$ cat src/rtl/spi_slave_frame_if.sv
// rtl/spi_slave_frame_if.sv - SPI slave frame bus bundle
//
// Groups the serial link, RAM read-data handshake and receive/error strobes
// of spi_slave_frame.
//   slave  : the frame engine (samples SS_n/MOSI/tx_*, drives MISO/rx_*/frame_err)
//   master : the SPI master + RAM wrapper side
interface spi_slave_frame_if #(
   parameter int DATA_W = 8
) ();
   logic              SS_n;
   logic              MOSI;
   logic              MISO;
   logic              tx_valid;
   logic [DATA_W-1:0] tx_data;
   logic              rx_valid;
   logic [DATA_W+1:0] rx_data;
   logic              frame_err;

   modport slave (
      input  SS_n, MOSI, tx_valid, tx_data,
      output MISO, rx_valid, rx_data, frame_err
   );

   modport master (
      output SS_n, MOSI, tx_valid, tx_data,
      input  MISO, rx_valid, rx_data, frame_err
   );
endinterface

$ cat src/rtl/spi_slave_frame.sv
// rtl/spi_slave_frame.sv - SPI slave frame engine between SPI master and RAM
//
// Deserialises F = DATA_W+2 bit frames {cmd[1:0], payload} from MOSI into
// rx_data/rx_valid, tracks the read-address/read-data sequence via
// rd_pending, waits for RAM read data (tx_valid/tx_data) and shifts it out
// on MISO. frame_err pulses on aborted frames and on read commands whose
// cmd[0] disagrees with rd_pending.
// Ports:
//   clk    - single clock, everything sampled/updated on the rising edge
//   rst_n  - synchronous active-low reset
//   bus    - spi_slave_frame_if.slave (SS_n, MOSI, MISO, tx_valid, tx_data,
//            rx_valid, rx_data, frame_err)
module spi_slave_frame #(
   parameter int DATA_W    = 8,
   parameter int LSB_FIRST = 0
) (
   input logic              clk,
   input logic              rst_n,
   spi_slave_frame_if.slave bus
);
   localparam int F     = DATA_W + 2;
   localparam int CNT_W = $clog2(F);
   localparam logic [CNT_W-1:0] RX_LAST = CNT_W'(F - 2);
   localparam logic [CNT_W-1:0] TX_LAST = CNT_W'(DATA_W - 1);
   localparam logic [CNT_W-1:0] CNT_ONE = CNT_W'(1);

   typedef enum logic [2:0] {
      IDLE, CHK_CMD, WRITE, READ_ADD, READ_DATA, WAIT_TX, TX, HOLD
   } state_t;

   // Maps a payload between wire order and MSB-first order; the mapping is
   // its own inverse so it serves both receive and transmit.
   function automatic logic [DATA_W-1:0] to_msb_first(input logic [DATA_W-1:0] v);
      logic [DATA_W-1:0] r;
      for (int i = 0; i < DATA_W; i++) r[i] = v[DATA_W-1-i];
      return (LSB_FIRST != 0) ? r : v;
   endfunction

   state_t            state, state_d;
   logic [CNT_W-1:0]  cnt, cnt_d;
   logic [F-2:0]      frame_sr, frame_d;
   logic [DATA_W-1:0] tx_sr, tx_d;
   logic              rd_pending, pend_d;
   logic              miso_q, miso_d;
   logic              rx_valid_q, rx_valid_d;
   logic [F-1:0]      rx_data_q, rx_data_d;
   logic              err_q, err_d;

   // Frame as it stands including the bit sampled on this edge.
   logic [F-1:0]      assembled;
   logic [DATA_W-1:0] tx_ordered;

   assign assembled  = {frame_sr, bus.MOSI};
   assign tx_ordered = to_msb_first(bus.tx_data);

   assign bus.MISO      = miso_q;
   assign bus.rx_valid  = rx_valid_q;
   assign bus.rx_data   = rx_data_q;
   assign bus.frame_err = err_q;

   always_comb begin
      state_d    = state;
      cnt_d      = cnt;
      frame_d    = frame_sr;
      tx_d       = tx_sr;
      pend_d     = rd_pending;
      miso_d     = miso_q;
      rx_valid_d = 1'b0;
      rx_data_d  = rx_data_q;
      err_d      = 1'b0;

      case (state)
         IDLE: begin
            miso_d = 1'b0;
            if (!bus.SS_n) state_d = CHK_CMD;
         end
         CHK_CMD, WRITE, READ_ADD, READ_DATA: begin
            if (bus.SS_n) begin
               state_d = IDLE;
               err_d   = 1'b1;
               miso_d  = 1'b0;
            end else begin
               frame_d = assembled[F-2:0];
               if (state == CHK_CMD) begin
                  cnt_d = '0;
                  if (!bus.MOSI)      state_d = WRITE;
                  else if (rd_pending) state_d = READ_DATA;
                  else                 state_d = READ_ADD;
               end else begin
                  cnt_d = cnt + CNT_ONE;
                  if (cnt == RX_LAST) begin
                     rx_valid_d = 1'b1;
                     rx_data_d  = {assembled[F-1:F-2], to_msb_first(assembled[DATA_W-1:0])};
                     // Read commands must carry cmd[0] equal to the pending flag;
                     // a mismatch is flagged but the frame still goes through.
                     err_d      = assembled[F-1] && (assembled[F-2] != rd_pending);
                     if (state == READ_DATA) begin
                        state_d = WAIT_TX;
                     end else begin
                        state_d = HOLD;
                        if (state == READ_ADD) pend_d = 1'b1;
                     end
                  end
               end
            end
         end
         WAIT_TX: begin
            if (bus.SS_n) begin
               state_d = IDLE;
               err_d   = 1'b1;
               miso_d  = 1'b0;
            end else if (bus.tx_valid) begin
               // First bit goes out immediately so it is on MISO the next cycle.
               miso_d  = tx_ordered[DATA_W-1];
               tx_d    = {tx_ordered[DATA_W-2:0], 1'b0};
               cnt_d   = '0;
               state_d = TX;
            end
         end
         TX: begin
            if (bus.SS_n) begin
               state_d = IDLE;
               err_d   = 1'b1;
               miso_d  = 1'b0;
            end else if (cnt == TX_LAST) begin
               miso_d  = 1'b0;
               pend_d  = 1'b0;
               state_d = HOLD;
            end else begin
               miso_d = tx_sr[DATA_W-1];
               tx_d   = {tx_sr[DATA_W-2:0], 1'b0};
               cnt_d  = cnt + CNT_ONE;
            end
         end
         HOLD: begin
            if (bus.SS_n) state_d = IDLE;
         end
         default: state_d = IDLE;
      endcase
   end

   always_ff @(posedge clk) begin
      if (!rst_n) begin
         state      <= IDLE;
         cnt        <= '0;
         frame_sr   <= '0;
         tx_sr      <= '0;
         rd_pending <= 1'b0;
         miso_q     <= 1'b0;
         rx_valid_q <= 1'b0;
         rx_data_q  <= '0;
         err_q      <= 1'b0;
      end else begin
         state      <= state_d;
         cnt        <= cnt_d;
         frame_sr   <= frame_d;
         tx_sr      <= tx_d;
         rd_pending <= pend_d;
         miso_q     <= miso_d;
         rx_valid_q <= rx_valid_d;
         rx_data_q  <= rx_data_d;
         err_q      <= err_d;
      end
   end
endmodule

$ cat src/flat_wrapper.sv
// flat-port wrapper written by rule: the top's interface ports become plain ports
module spi_slave_frame_flat 
#(
   parameter int DATA_W    = 8,
   parameter int LSB_FIRST = 0
)
  (clk, rst_n, bus_SS_n, bus_MOSI, bus_tx_valid, bus_tx_data, bus_MISO, bus_rx_valid, bus_rx_data, bus_frame_err);
  spi_slave_frame_if #(.DATA_W(DATA_W)) bus_i ();
  input logic clk;
  input logic rst_n;
  input wire logic [$bits(bus_i.SS_n)-1:0] bus_SS_n;
  input wire logic [$bits(bus_i.MOSI)-1:0] bus_MOSI;
  input wire logic [$bits(bus_i.tx_valid)-1:0] bus_tx_valid;
  input wire logic [$bits(bus_i.tx_data)-1:0] bus_tx_data;
  output wire logic [$bits(bus_i.MISO)-1:0] bus_MISO;
  output wire logic [$bits(bus_i.rx_valid)-1:0] bus_rx_valid;
  output wire logic [$bits(bus_i.rx_data)-1:0] bus_rx_data;
  output wire logic [$bits(bus_i.frame_err)-1:0] bus_frame_err;
  assign bus_i.SS_n = bus_SS_n;
  assign bus_i.MOSI = bus_MOSI;
  assign bus_i.tx_valid = bus_tx_valid;
  assign bus_i.tx_data = bus_tx_data;
  assign bus_MISO = bus_i.MISO;
  assign bus_rx_valid = bus_i.rx_valid;
  assign bus_rx_data = bus_i.rx_data;
  assign bus_frame_err = bus_i.frame_err;
  spi_slave_frame #(.DATA_W(DATA_W), .LSB_FIRST(LSB_FIRST)) u_core (.clk(clk), .rst_n(rst_n), .bus(bus_i));
endmodule
$ cat config.mk
export PLATFORM = ihp-sg13g2
export DESIGN_NAME = spi_slave_frame_flat
export DESIGN_NICKNAME = d
export VERILOG_FILES = /design/src/rtl/spi_slave_frame_if.sv /design/src/rtl/spi_slave_frame.sv /design/src/flat_wrapper.sv
export SDC_FILE = /design/constraint.sdc
export NUM_CORES = 1
export LEC_CHECK = 0
export BUFFER_PORTS_ARGS = -buffer_cell sg13g2_buf_2
export CORE_MARGIN = 25
export CORE_UTILIZATION = 48
export DETAILED_ROUTE_END_ITERATION = 8
export MAX_ROUTING_LAYER = Metal4
export PLACE_DENSITY = 0.8
export SLEW_MARGIN = 20
export SYNTH_ARGS = -nofsm -noshare
export SYNTH_HDL_FRONTEND = slang
export SYNTH_SLANG_ARGS = --single-unit
$ cat constraint.sdc
create_clock -name clk -period 1.3 [get_ports clk]
set_input_delay 0.26 -clock clk [delete_from_list [all_inputs] [get_ports clk]]
set_output_delay 0.26 -clock clk [all_outputs]
set_load 0.02 [all_outputs]
==> results of run 1 <==
-- cell type report --
cell class,instances,area [um^2]
sequential,37,1810
multi-input combinational,169,1730
clock inverter,3,16.3
timing repair buffer,49,415
tie,37,269
fill,424,2900
inverter,6,34.5
clock buffer,9,131
-- per-stage QoR --
stage                     worst slack, ns  area [um^2]  instances  power, W
final                              0.0700         4410        310   0.00226
after floorplan                     0.163         4010        263   0.00172
after global placement             0.0641         4220        296   0.00175
after detailed placement           0.0737         4220        296   0.00175
after CTS                          0.0560         4370        308   0.00227
after global routing              0.00462         4410        310   0.00234
-- kinds of logic (layout without fill, tap and decap cells) --
group,count (synthesis),in the layout
and+or+nand+nor,106,106
muxes,17,17
AOI/OAI and AO/OA,45,45
buffers and inverters,20,67
other,1,37
xor gates and xnor gates,1,1
DFF,37,37
-- flip-flops by register name, indices dropped and copies added (netlist names) --
register / flops
u_core.bus.MISO: 1
u_core.bus.frame_err: 1
u_core.bus.rx_data: 10
u_core.bus.rx_valid: 1
u_core.cnt: 4
u_core.frame_sr: 9
u_core.rd_pending: 1
u_core.state: 3
u_core.tx_sr: 7
-- cells in the final DEF (no fill, tap or decap), drive strengths merged --
master	n
and2	13
dfrbpq	37
a221oi	4
or3	2
nor3	7
inv	9
nand4	2
xor2	1
nor4	3
or2	2
a21oi	29
mux2	17
nand3	7
and4	1
nand2b	20
tiehi	37
a22oi	2
nand3b	1
nor2	11
o21ai	10
nor2b	7
nand2	30
buf	58
-- worst max-delay path by stage --
stage                                       from                            endpoint  depth (start not counted)
detailed placement                  bus_tx_valid        u_core.state[1]$_SDFFE_PN0P_                          6
finish              u_core.state[0]$_SDFFE_PN0P_        u_core.state[2]$_SDFFE_PN0P_                          7
global placement                    bus_tx_valid        u_core.state[1]$_SDFFE_PN0P_                          6
global route        u_core.state[1]$_SDFFE_PN0P_          u_core.cnt[2]$_SDFFE_PN0P_                          6
floorplan                               bus_SS_n  u_core.bus.rx_data[0]$_SDFFE_PN0P_                          8
CTS                 u_core.state[2]$_SDFFE_PN0P_        u_core.state[1]$_SDFFE_PN0P_                          5
-- worst max-delay path, delay by kind of cell, from the launching register on --
family	cells	cell delay, ns
compound gates	2	0.30
buf+inv	2	0.28
flops	1	0.23
mux	1	0.14
simple gates	2	0.15
-- layer usage --
| layer | vias to the layer above | wire [um] | global-route usage | part of all wire |
|---|---|---|---|---|
| Metal4 | 0 | 178 | 0.00141 | 0.028 |
| Metal1 | 936 | - | - | - |
| Metal5 | - | 0 | - | 0 |
| Metal2 | 732 | 3250 | 0.112 | 0.51 |
| Metal3 | 39 | 2950 | 0.0770 | 0.46 |
-- what timing repair did --
| item | in CTS | in global routing |
|---|---|---|
| hold buffers | 0 | 0 |
| setup buffers | 0 | 2 |
| setup endpoints to repair | 0 | 19 |
| gates resized for setup | 0 | 8 |
-- power by group through the flow --
stage / clock (W) / combinational [W] / sequential (W)
floorplan: 0 / 0.000137 / 0.00158
global placement: 0 / 0.000165 / 0.00158
detailed placement: 0 / 0.000168 / 0.00158
CTS: 0.000533 / 0.000170 / 0.00156
global route: 0.000575 / 0.000199 / 0.00157
finish: 0.000513 / 0.000180 / 0.00157
==> results.tsv, run 1 <==
stage	metric	value	unit
status	status	complete, no violations	
timing	period_share	0.946	
pwr	p_int	0.00189	W
place	gp_congestion	0.655	
timing	slew_headroom	0.867	
timing	grt_setup_unrepaired	no	
setup_path	r2r_slack	0.07	ns
setup_path	cp_cell_sequence	buf_2 > nor2_1 > mux2_1 > a221oi_1 > buf_1 > nor2b_1 > o21ai_1	
pwr	p_comb_frac	0.080	
clock_network	cts_buffers	9	
synthesis	synth-compound-area-share	0.116	
detailed_routing	routed_wl	6.38	mm
timing	finalSetupViolations	0	
grt	grt_max_degree	9	
pwr	peakVddDrop	4.25	mV
synthesis	muxShareOfSynthArea	0.0823	
detailed_routing	antenna_left	0	
grt	globalRouteOverflowTotal	0	
clock_network	tritoncts	done	
place	dp_hpwl	4.93	mm
synthesis	synth-seq-cells	37	
grt	grt_pass1_vias	1746	
layout	postLayoutCoreUtil	0.603	
grt	antenna_found_initial	0	
worst_hold_path	min-delay-start	bus_tx_data[0]	
layout	nets	322	
clock_network	ctsHtreeMaxLevel	3	
synthesis	synth_top_area_share	0.484	
detailed_routing	drcViolationCount	0	
synthesis	synthFlopType	dfrbpq_1	
pwr	p_sw_frac	0.163	
worst_hold_path	hold_class	primary input to register	
floorplanning	dieArea	19100	um^2
pwr	power_switching	0.000367	W
timing	fmax	813	MHz
setup_path	critPathLaunchType	register	
setup_path	cp.arrival	1.34	ns
timing	whs	0.217	ns
pwr	powerDensity	513	nW/um^2
synthesis	synth-simple-area-share	0.255	
pwr	p_clk_frac	0.227	
timing	post-route-min-period	1.23	ns
synthesis	synth_area_leaders	dfrbpq_1 48%, mux2_1 8.2%, a21oi_1 7.0%, nand2b_1 4.8%, nand2_1 4.1%	
layout	diodes	0	
clock_network	cts_root_buf	buf_4	
synthesis	synth_area_leader_cell	dfrbpq_1	
detailed_routing	viasPerCell	5.51	
worst_hold_path	hold_path_end	u_core.tx_sr[1]$_SDFFE_PN0P_	
clock_network	clock_sinks	37	
floorplanning	die_h	138	um
timing	finalHoldViolations	0	
setup_path	crit_path_max_fanout	8	
synthesis	synth_xor_area_frac	0.00387	
place	portBuffers	25	
synthesis	yosys-top-cells-count	37 x dfrbpq_1, 29 x a21oi_1, 21 x nand2_1, 20 x nand2b_1, 17 x mux2_1	
floorplanning	io_pins	26	
synthesis	synth_area	3750	um^2
setup_path	crit_path_end_kind	register	
pwr	leakagePower	193	nW
grt	grt_usage	0.0647	
detailed_routing	first_pass_iters	4	
setup_path	timing.rr.end	u_core.state[2]$_SDFFE_PN0P_	
timing	drv_fanout	0	
pwr	power_frac_seq	0.693	
setup_path	cp.required	1.41	ns
floorplanning	core	7300	um^2
synthesis	ys_warn_count	1	
clock_network	path_clk_slew	0.04	ns
synthesis	ys_seq_area_frac	0.484	
synthesis	yosysMostFrequentCell	dfrbpq_1	
timing	fin_skew	0.00416	ns
synthesis	synth_comb_area_leader	simple AND/OR/NAND/NOR gates	
setup_path	crit_type	register to register	
setup_path	cp_slowest_cell	a221oi_1	
clock_network	clock_path_buffers	2	
clock_network	clkLatencyLatePin	0.22	ns
floorplanning	start_util	0.513	
synthesis	synth_cells	227	
setup_path	r2r_start	u_core.state[0]$_SDFFE_PN0P_	
layout	areaGrowthSynthToFinish	17.6	%
timing	slew_viol_final	0	
timing	fin_tns_setup	0	ns
floorplanning	tap_cells	0	
floorplanning	die_x	138	um
detailed_routing	drt_iter0_markers	76	
synthesis	syn_avg_cell_area	16.5	um^2
setup_path	r2r_cells	7	
detailed_routing	num_vias	1707	
floorplanning	std_cell_rows	22	
timing	tightest_slew	0.334	ns
synthesis	ys_types	30	
detailed_routing	wl_per_cell	20.6	um
setup_path	max_stage_delay	0.24	ns
run	drv_cap	0	
grt	grt_pass1_wl	10.3	mm
layout	drive_gt1_frac	0.187	
worst_hold_path	holdPathStages	3	
Power figures use the tool's default switching activity.
==> run 2, diff against run 1 <==
--- a/config.mk
+++ b/config.mk
@@ -9,7 +9,6 @@
 export CORE_MARGIN = 25
 export CORE_UTILIZATION = 48
 export DETAILED_ROUTE_END_ITERATION = 8
-export MAX_ROUTING_LAYER = Metal4
 export PLACE_DENSITY = 0.8
 export SLEW_MARGIN = 20
 export SYNTH_ARGS = -nofsm -noshare
==> results.tsv, run 2 (synthesis gave the netlist of run 1 again) <==
stage	metric	value	unit
layout	final_cell_mix	37 x tiehi, 36 x dfrbpq_1, 33 x buf_2, 29 x a21oi_1, 21 x nand2_1	
timing	post-route-min-period	1.24	ns
floorplanning	die_x	138	um
detailed_routing	wl_per_cell	20.6	um
detailed_routing	num_vias	1704	
floorplanning	start_util	0.513	
floorplanning	tap_cells	0	
layout	nets	322	
detailed_routing	viasPerCell	5.50	
place	dpl-instance-area	4220	um^2
place	dp_hpwl	4.93	mm
grt	globalRouteOverflowTotal	0	
floorplanning	std_cell_rows	22	
clock_network	cts_buffers	9	
layout	largest_reg_flops	10	
timing	slew_viol_final	0	
floorplanning	io_pins	26	
timing	slew_headroom	0.865	
floorplanning	core	7300	um^2
setup_path	cp.required	1.41	ns
pwr	powerDensity	513	nW/um^2
timing	drv_fanout	0	
place	gp_congestion	0.529	
grt	grt_pass1_vias	1727	
timing	fin_skew	0.00459	ns
run	drv_cap	0	
floorplanning	dieArea	19100	um^2
pwr	peakVddDrop	4.25	mV
setup_path	crit_path_end_kind	register	
setup_path	critPathLaunchType	register	
setup_path	crit_path_max_fanout	8	
timing	tightest_slew	0.339	ns
detailed_routing	first_pass_iters	4	
timing	fin_tns_setup	0	ns
pwr	leakagePower	193	nW
status	status	complete, no violations	
clock_network	clkLatencyLatePin	0.22	ns
clock_network	ctsHtreeMaxLevel	3	
layout	diodes	0	
setup_path	cp.arrival	1.35	ns
setup_path	crit_type	register to register	
clock_network	cts_root_buf	buf_4	
grt	grt_max_degree	9	
layout	areaGrowthSynthToFinish	17.6	%
timing	finalSetupViolations	0	
detailed_routing	antenna_left	0	
detailed_routing	drt_iter0_markers	81	
timing	finalHoldViolations	0	
timing	fmax	807	MHz
floorplanning	die_h	138	um
worst_hold_path	hold_class	primary input to register	
clock_network	clock_path_buffers	2	
clock_network	tritoncts	done	
clock_network	path_clk_slew	0.04	ns
timing	grt_setup_unrepaired	no	
layout	drive_gt1_frac	0.187	
grt	grt_pass1_wl	10.3	mm
place	portBuffers	25	
clock_network	clock_sinks	37	
layout	final_area	4410	um^2
detailed_routing	drcViolationCount	0	
timing	period_share	0.953	
layout	layout_commonest_cell	tiehi	
grt	grt_usage	0.0466	
detailed_routing	routed_wl	6.39	mm
grt	antenna_found_initial	0	
## run 2: cell counts in the layout (fill, tap and decap cells not counted)
Identical to the previous run, type by type.
## run 2: final cells by class
type | instances | area, um^2
inverters | 6 | 34.5
tie cells | 37 | 269
flip-flops and latches | 37 | 1810
clock buffers | 9 | 131
fillers | 424 | 2900
repair buffers | 49 | 415
multi-input cells | 169 | 1730
clock inverters | 3 | 16.3
## run 2: worst paths after layout
check                           slack, ns                                 end  depth (start not counted)                          startpoint
worst min-delay path                 0.22        u_core.tx_sr[1]$_SDFFE_PN0P_                          3                      bus_tx_data[0]
worst max register to register       0.06        u_core.state[2]$_SDFFE_PN0P_                          7        u_core.state[0]$_SDFFE_PN0P_
worst min register to register       0.30  u_core.bus.rx_data[9]$_SDFFE_PN0P_                          2  u_core.bus.rx_data[9]$_SDFFE_PN0P_
worst max-delay path                 0.06        u_core.state[2]$_SDFFE_PN0P_                          7        u_core.state[0]$_SDFFE_PN0P_
## run 2: per-stage QoR
stage                     instances  power [W]  hold WS (ns)  setup slack, ns  utilization
after floorplan                 263    0.00172         0.278            0.163            -
after global placement          296    0.00175         0.289           0.0641        0.578
after detailed placement        296    0.00175         0.295           0.0737        0.578
after CTS                       308    0.00227         0.206           0.0560        0.598
after global routing            310    0.00234         0.211          0.00462        0.603
final                           310    0.00226         0.217           0.0608        0.603
## run 2: critical path, stage by stage, from the launching register on
cell and delay (ns):
dfrbpq_1 0.24, buf_2 0.15, nor2_1 0.05, mux2_1 0.15, a221oi_1 0.24, buf_1 0.13
nor2b_1 0.10, o21ai_1 0.06
## run 2: per-layer routing
metal | vias up | global-route usage | routed length, um
Metal4 | 0 | 0 | 118
Metal1 | 935 | - | -
Metal5 | - | 0 | 0
Metal3 | 29 | 0.0765 | 2930
Metal2 | 740 | 0.114 | 3340
## run 2: timing repair
item / CTS / global route
resized for setup: 0 / 8
setup buffers: 0 / 2
setup endpoints to repair: 0 / 19
hold buffers: 0 / 0
## run 2: report_power, final
| part | switching [W] | internal [W] |
|---|---|---|
| logic | 0.000105 | 0.0000757 |
| registers | 0.0000103 | 0.00156 |
| clock network | 0.000253 | 0.000260 |
==> run 3, diff against run 2 <==
--- a/config.mk
+++ b/config.mk
@@ -6,10 +6,10 @@
 export NUM_CORES = 1
 export LEC_CHECK = 0
 export BUFFER_PORTS_ARGS = -buffer_cell sg13g2_buf_2
-export CORE_MARGIN = 25
+export CORE_MARGIN = 18
 export CORE_UTILIZATION = 48
 export DETAILED_ROUTE_END_ITERATION = 8
-export PLACE_DENSITY = 0.8
+export PLACE_DENSITY_LB_ADDON = 0.1
 export SLEW_MARGIN = 20
 export SYNTH_ARGS = -nofsm -noshare
 export SYNTH_HDL_FRONTEND = slang
==> results.tsv, run 3 (synthesis gave the netlist of run 1 again) <==
stage	metric	value	unit
timing	tightest_slew	0.309	ns
grt	globalRouteOverflowTotal	0	
layout	drive_gt1_frac	0.170	
grt	antenna_found_initial	0	
clock_network	path_clk_slew	0.04	ns
floorplanning	dieArea	15500	um^2
grt	grt_pass1_wl	10.3	mm
worst_hold_path	hold_class	primary input to register	
layout	layout_commonest_cell	tiehi	
floorplanning	io_pins	26	
grt	grt_pass1_vias	1833	
floorplanning	std_cell_rows	23	
detailed_routing	num_vias	1720	
pwr	peakVddDrop	3.19	mV
detailed_routing	drt_iter0_markers	102	
run	drv_cap	0	
place	dp.cells	304	
layout	multi_input_area	1720	um^2
clock_network	cts_hold_buf	0	
setup_path	crit_path_max_fanout	8	
grt	grt_usage	0.0594	
timing	fin_skew	0.00237	ns
grt	grt_max_degree	9	
clock_network	tritoncts	done	
detailed_routing	wl_metal2	3.23	mm
layout	diodes	0	
layout	fillCellCount	435	
timing	finalHoldViolations	0	
timing	fin_tns_setup	0	ns
setup_path	r2r_slack	0.13	ns
status	status	complete, no violations	
timing	drv_fanout	0	
pwr	leakagePower	211	nW
place	gp_congestion	0.479	
pwr	powerDensity	505	nW/um^2
setup_path	crit_path_end_kind	register	
timing	whs	0.219	ns
setup_path	cp.required	1.40	ns
layout	final-seq-area	1820	um^2
place	portBuffers	25	
timing	slew_viol_final	0	
clock_network	ctsHtreeMaxLevel	3	
timing	period_share	0.902	
setup_path	crit_type	register to register	
timing	finalSetupViolations	0	
place	dp_hpwl	4.81	mm
detailed_routing	antenna_left	0	
layout	nets	329	
clock_network	cts_buffers	9	
clock_network	clock_path_buffers	2	
timing	fmax	853	MHz
floorplanning	die_h	124	um
detailed_routing	drcViolationCount	0	
layout	final_cell_mix	37 x tiehi, 35 x dfrbpq_1, 28 x a21oi_1, 28 x buf_2, 26 x buf_1	
layout	areaGrowthSynthToFinish	19.4	%
floorplanning	core	7640	um^2
detailed_routing	wl_metal4	57	um
floorplanning	start_util	0.491	
layout	fin_cells	317	
timing	post-route-min-period	1.17	ns
setup_path	critPathLaunchType	register	
detailed_routing	wl_per_cell	19.5	um
setup_path	cp.arrival	1.28	ns
detailed_routing	routed-wl-metal3	2.91	mm
detailed_routing	viasPerCell	5.43	
detailed_routing	routed_wl	6.19	mm
clock_network	clkLatencyLatePin	0.22	ns
clock_network	clock_sinks	37	
detailed_routing	first_pass_iters	4	
floorplanning	die_x	124	um
timing	grt_setup_unrepaired	no	
timing	slew_headroom	0.877	
clock_network	cts_root_buf	buf_4	
layout	largest_reg_flops	10	
floorplanning	tap_cells	0	
-- run 3: cell types whose count changed in the layout (fill, tap and decap cells not counted), sizes merged --
cell	delta
buf	+7
-- run 3: worst max-delay path, stage by stage, from the launching register on --
cell      delay (ns)
dfrbpq_1        0.23
or3_1           0.14
nand3_1         0.15
nor3_2          0.15
buf_8           0.11
buf_2           0.11
nand2b_1        0.09
a21oi_1         0.07
-- run 3: area by class of cell --
class	instances	area share
Clock buffer	9	0.0292
Timing Repair Buffer	56	0.109
Tie cell	37	0.0600
Multi-Input combinational cell	169	0.384
Inverter	6	0.00770
Clock inverter	3	0.00365
Sequential cell	37	0.406
-- run 3: final timing paths --
path                                              to                                from  cells after the start
hold / removal          u_core.tx_sr[1]$_SDFFE_PN0P_                      bus_tx_data[0]                      3
setup reg to reg  u_core.bus.rx_data[3]$_SDFFE_PN0P_        u_core.state[0]$_SDFFE_PN0P_                      7
setup / recovery  u_core.bus.rx_data[3]$_SDFFE_PN0P_        u_core.state[0]$_SDFFE_PN0P_                      7
hold reg to reg   u_core.bus.rx_data[9]$_SDFFE_PN0P_  u_core.bus.rx_data[9]$_SDFFE_PN0P_                      2
-- run 3: repair_timing --
item / CTS / global route
gates resized for setup: 0 / 4
setup endpoints to repair: 0 / 20
setup buffers: 0 / 1
-- run 3: where the power goes --
part           switching, W  internal [W]  total (W)
logic              0.000101     0.0000778   0.000179
registers         0.0000108       0.00156    0.00157
clock network      0.000254      0.000260   0.000514
-- run 3: through the flow --
stage                     area (um^2)  total power [W]  setup slack [ns]  utilization
after floorplan                  4010          0.00172             0.163            -
after global placement           4310          0.00176            0.0459        0.564
after detailed placement         4310          0.00176            0.0365        0.564
after CTS                        4460          0.00227            0.0173        0.584
after global routing             4470          0.00235            0.0120        0.586
final                            4470          0.00226             0.127        0.586
-- run 3: metal layers --
metal | vias up | share of wire | track usage
Metal3 | 18 | 0.47 | 0.0986
Metal5 | - | 0 | 0
Metal4 | 0 | 0.0092 | 0
Metal2 | 757 | 0.52 | 0.145
Metal1 | 945 | - | -
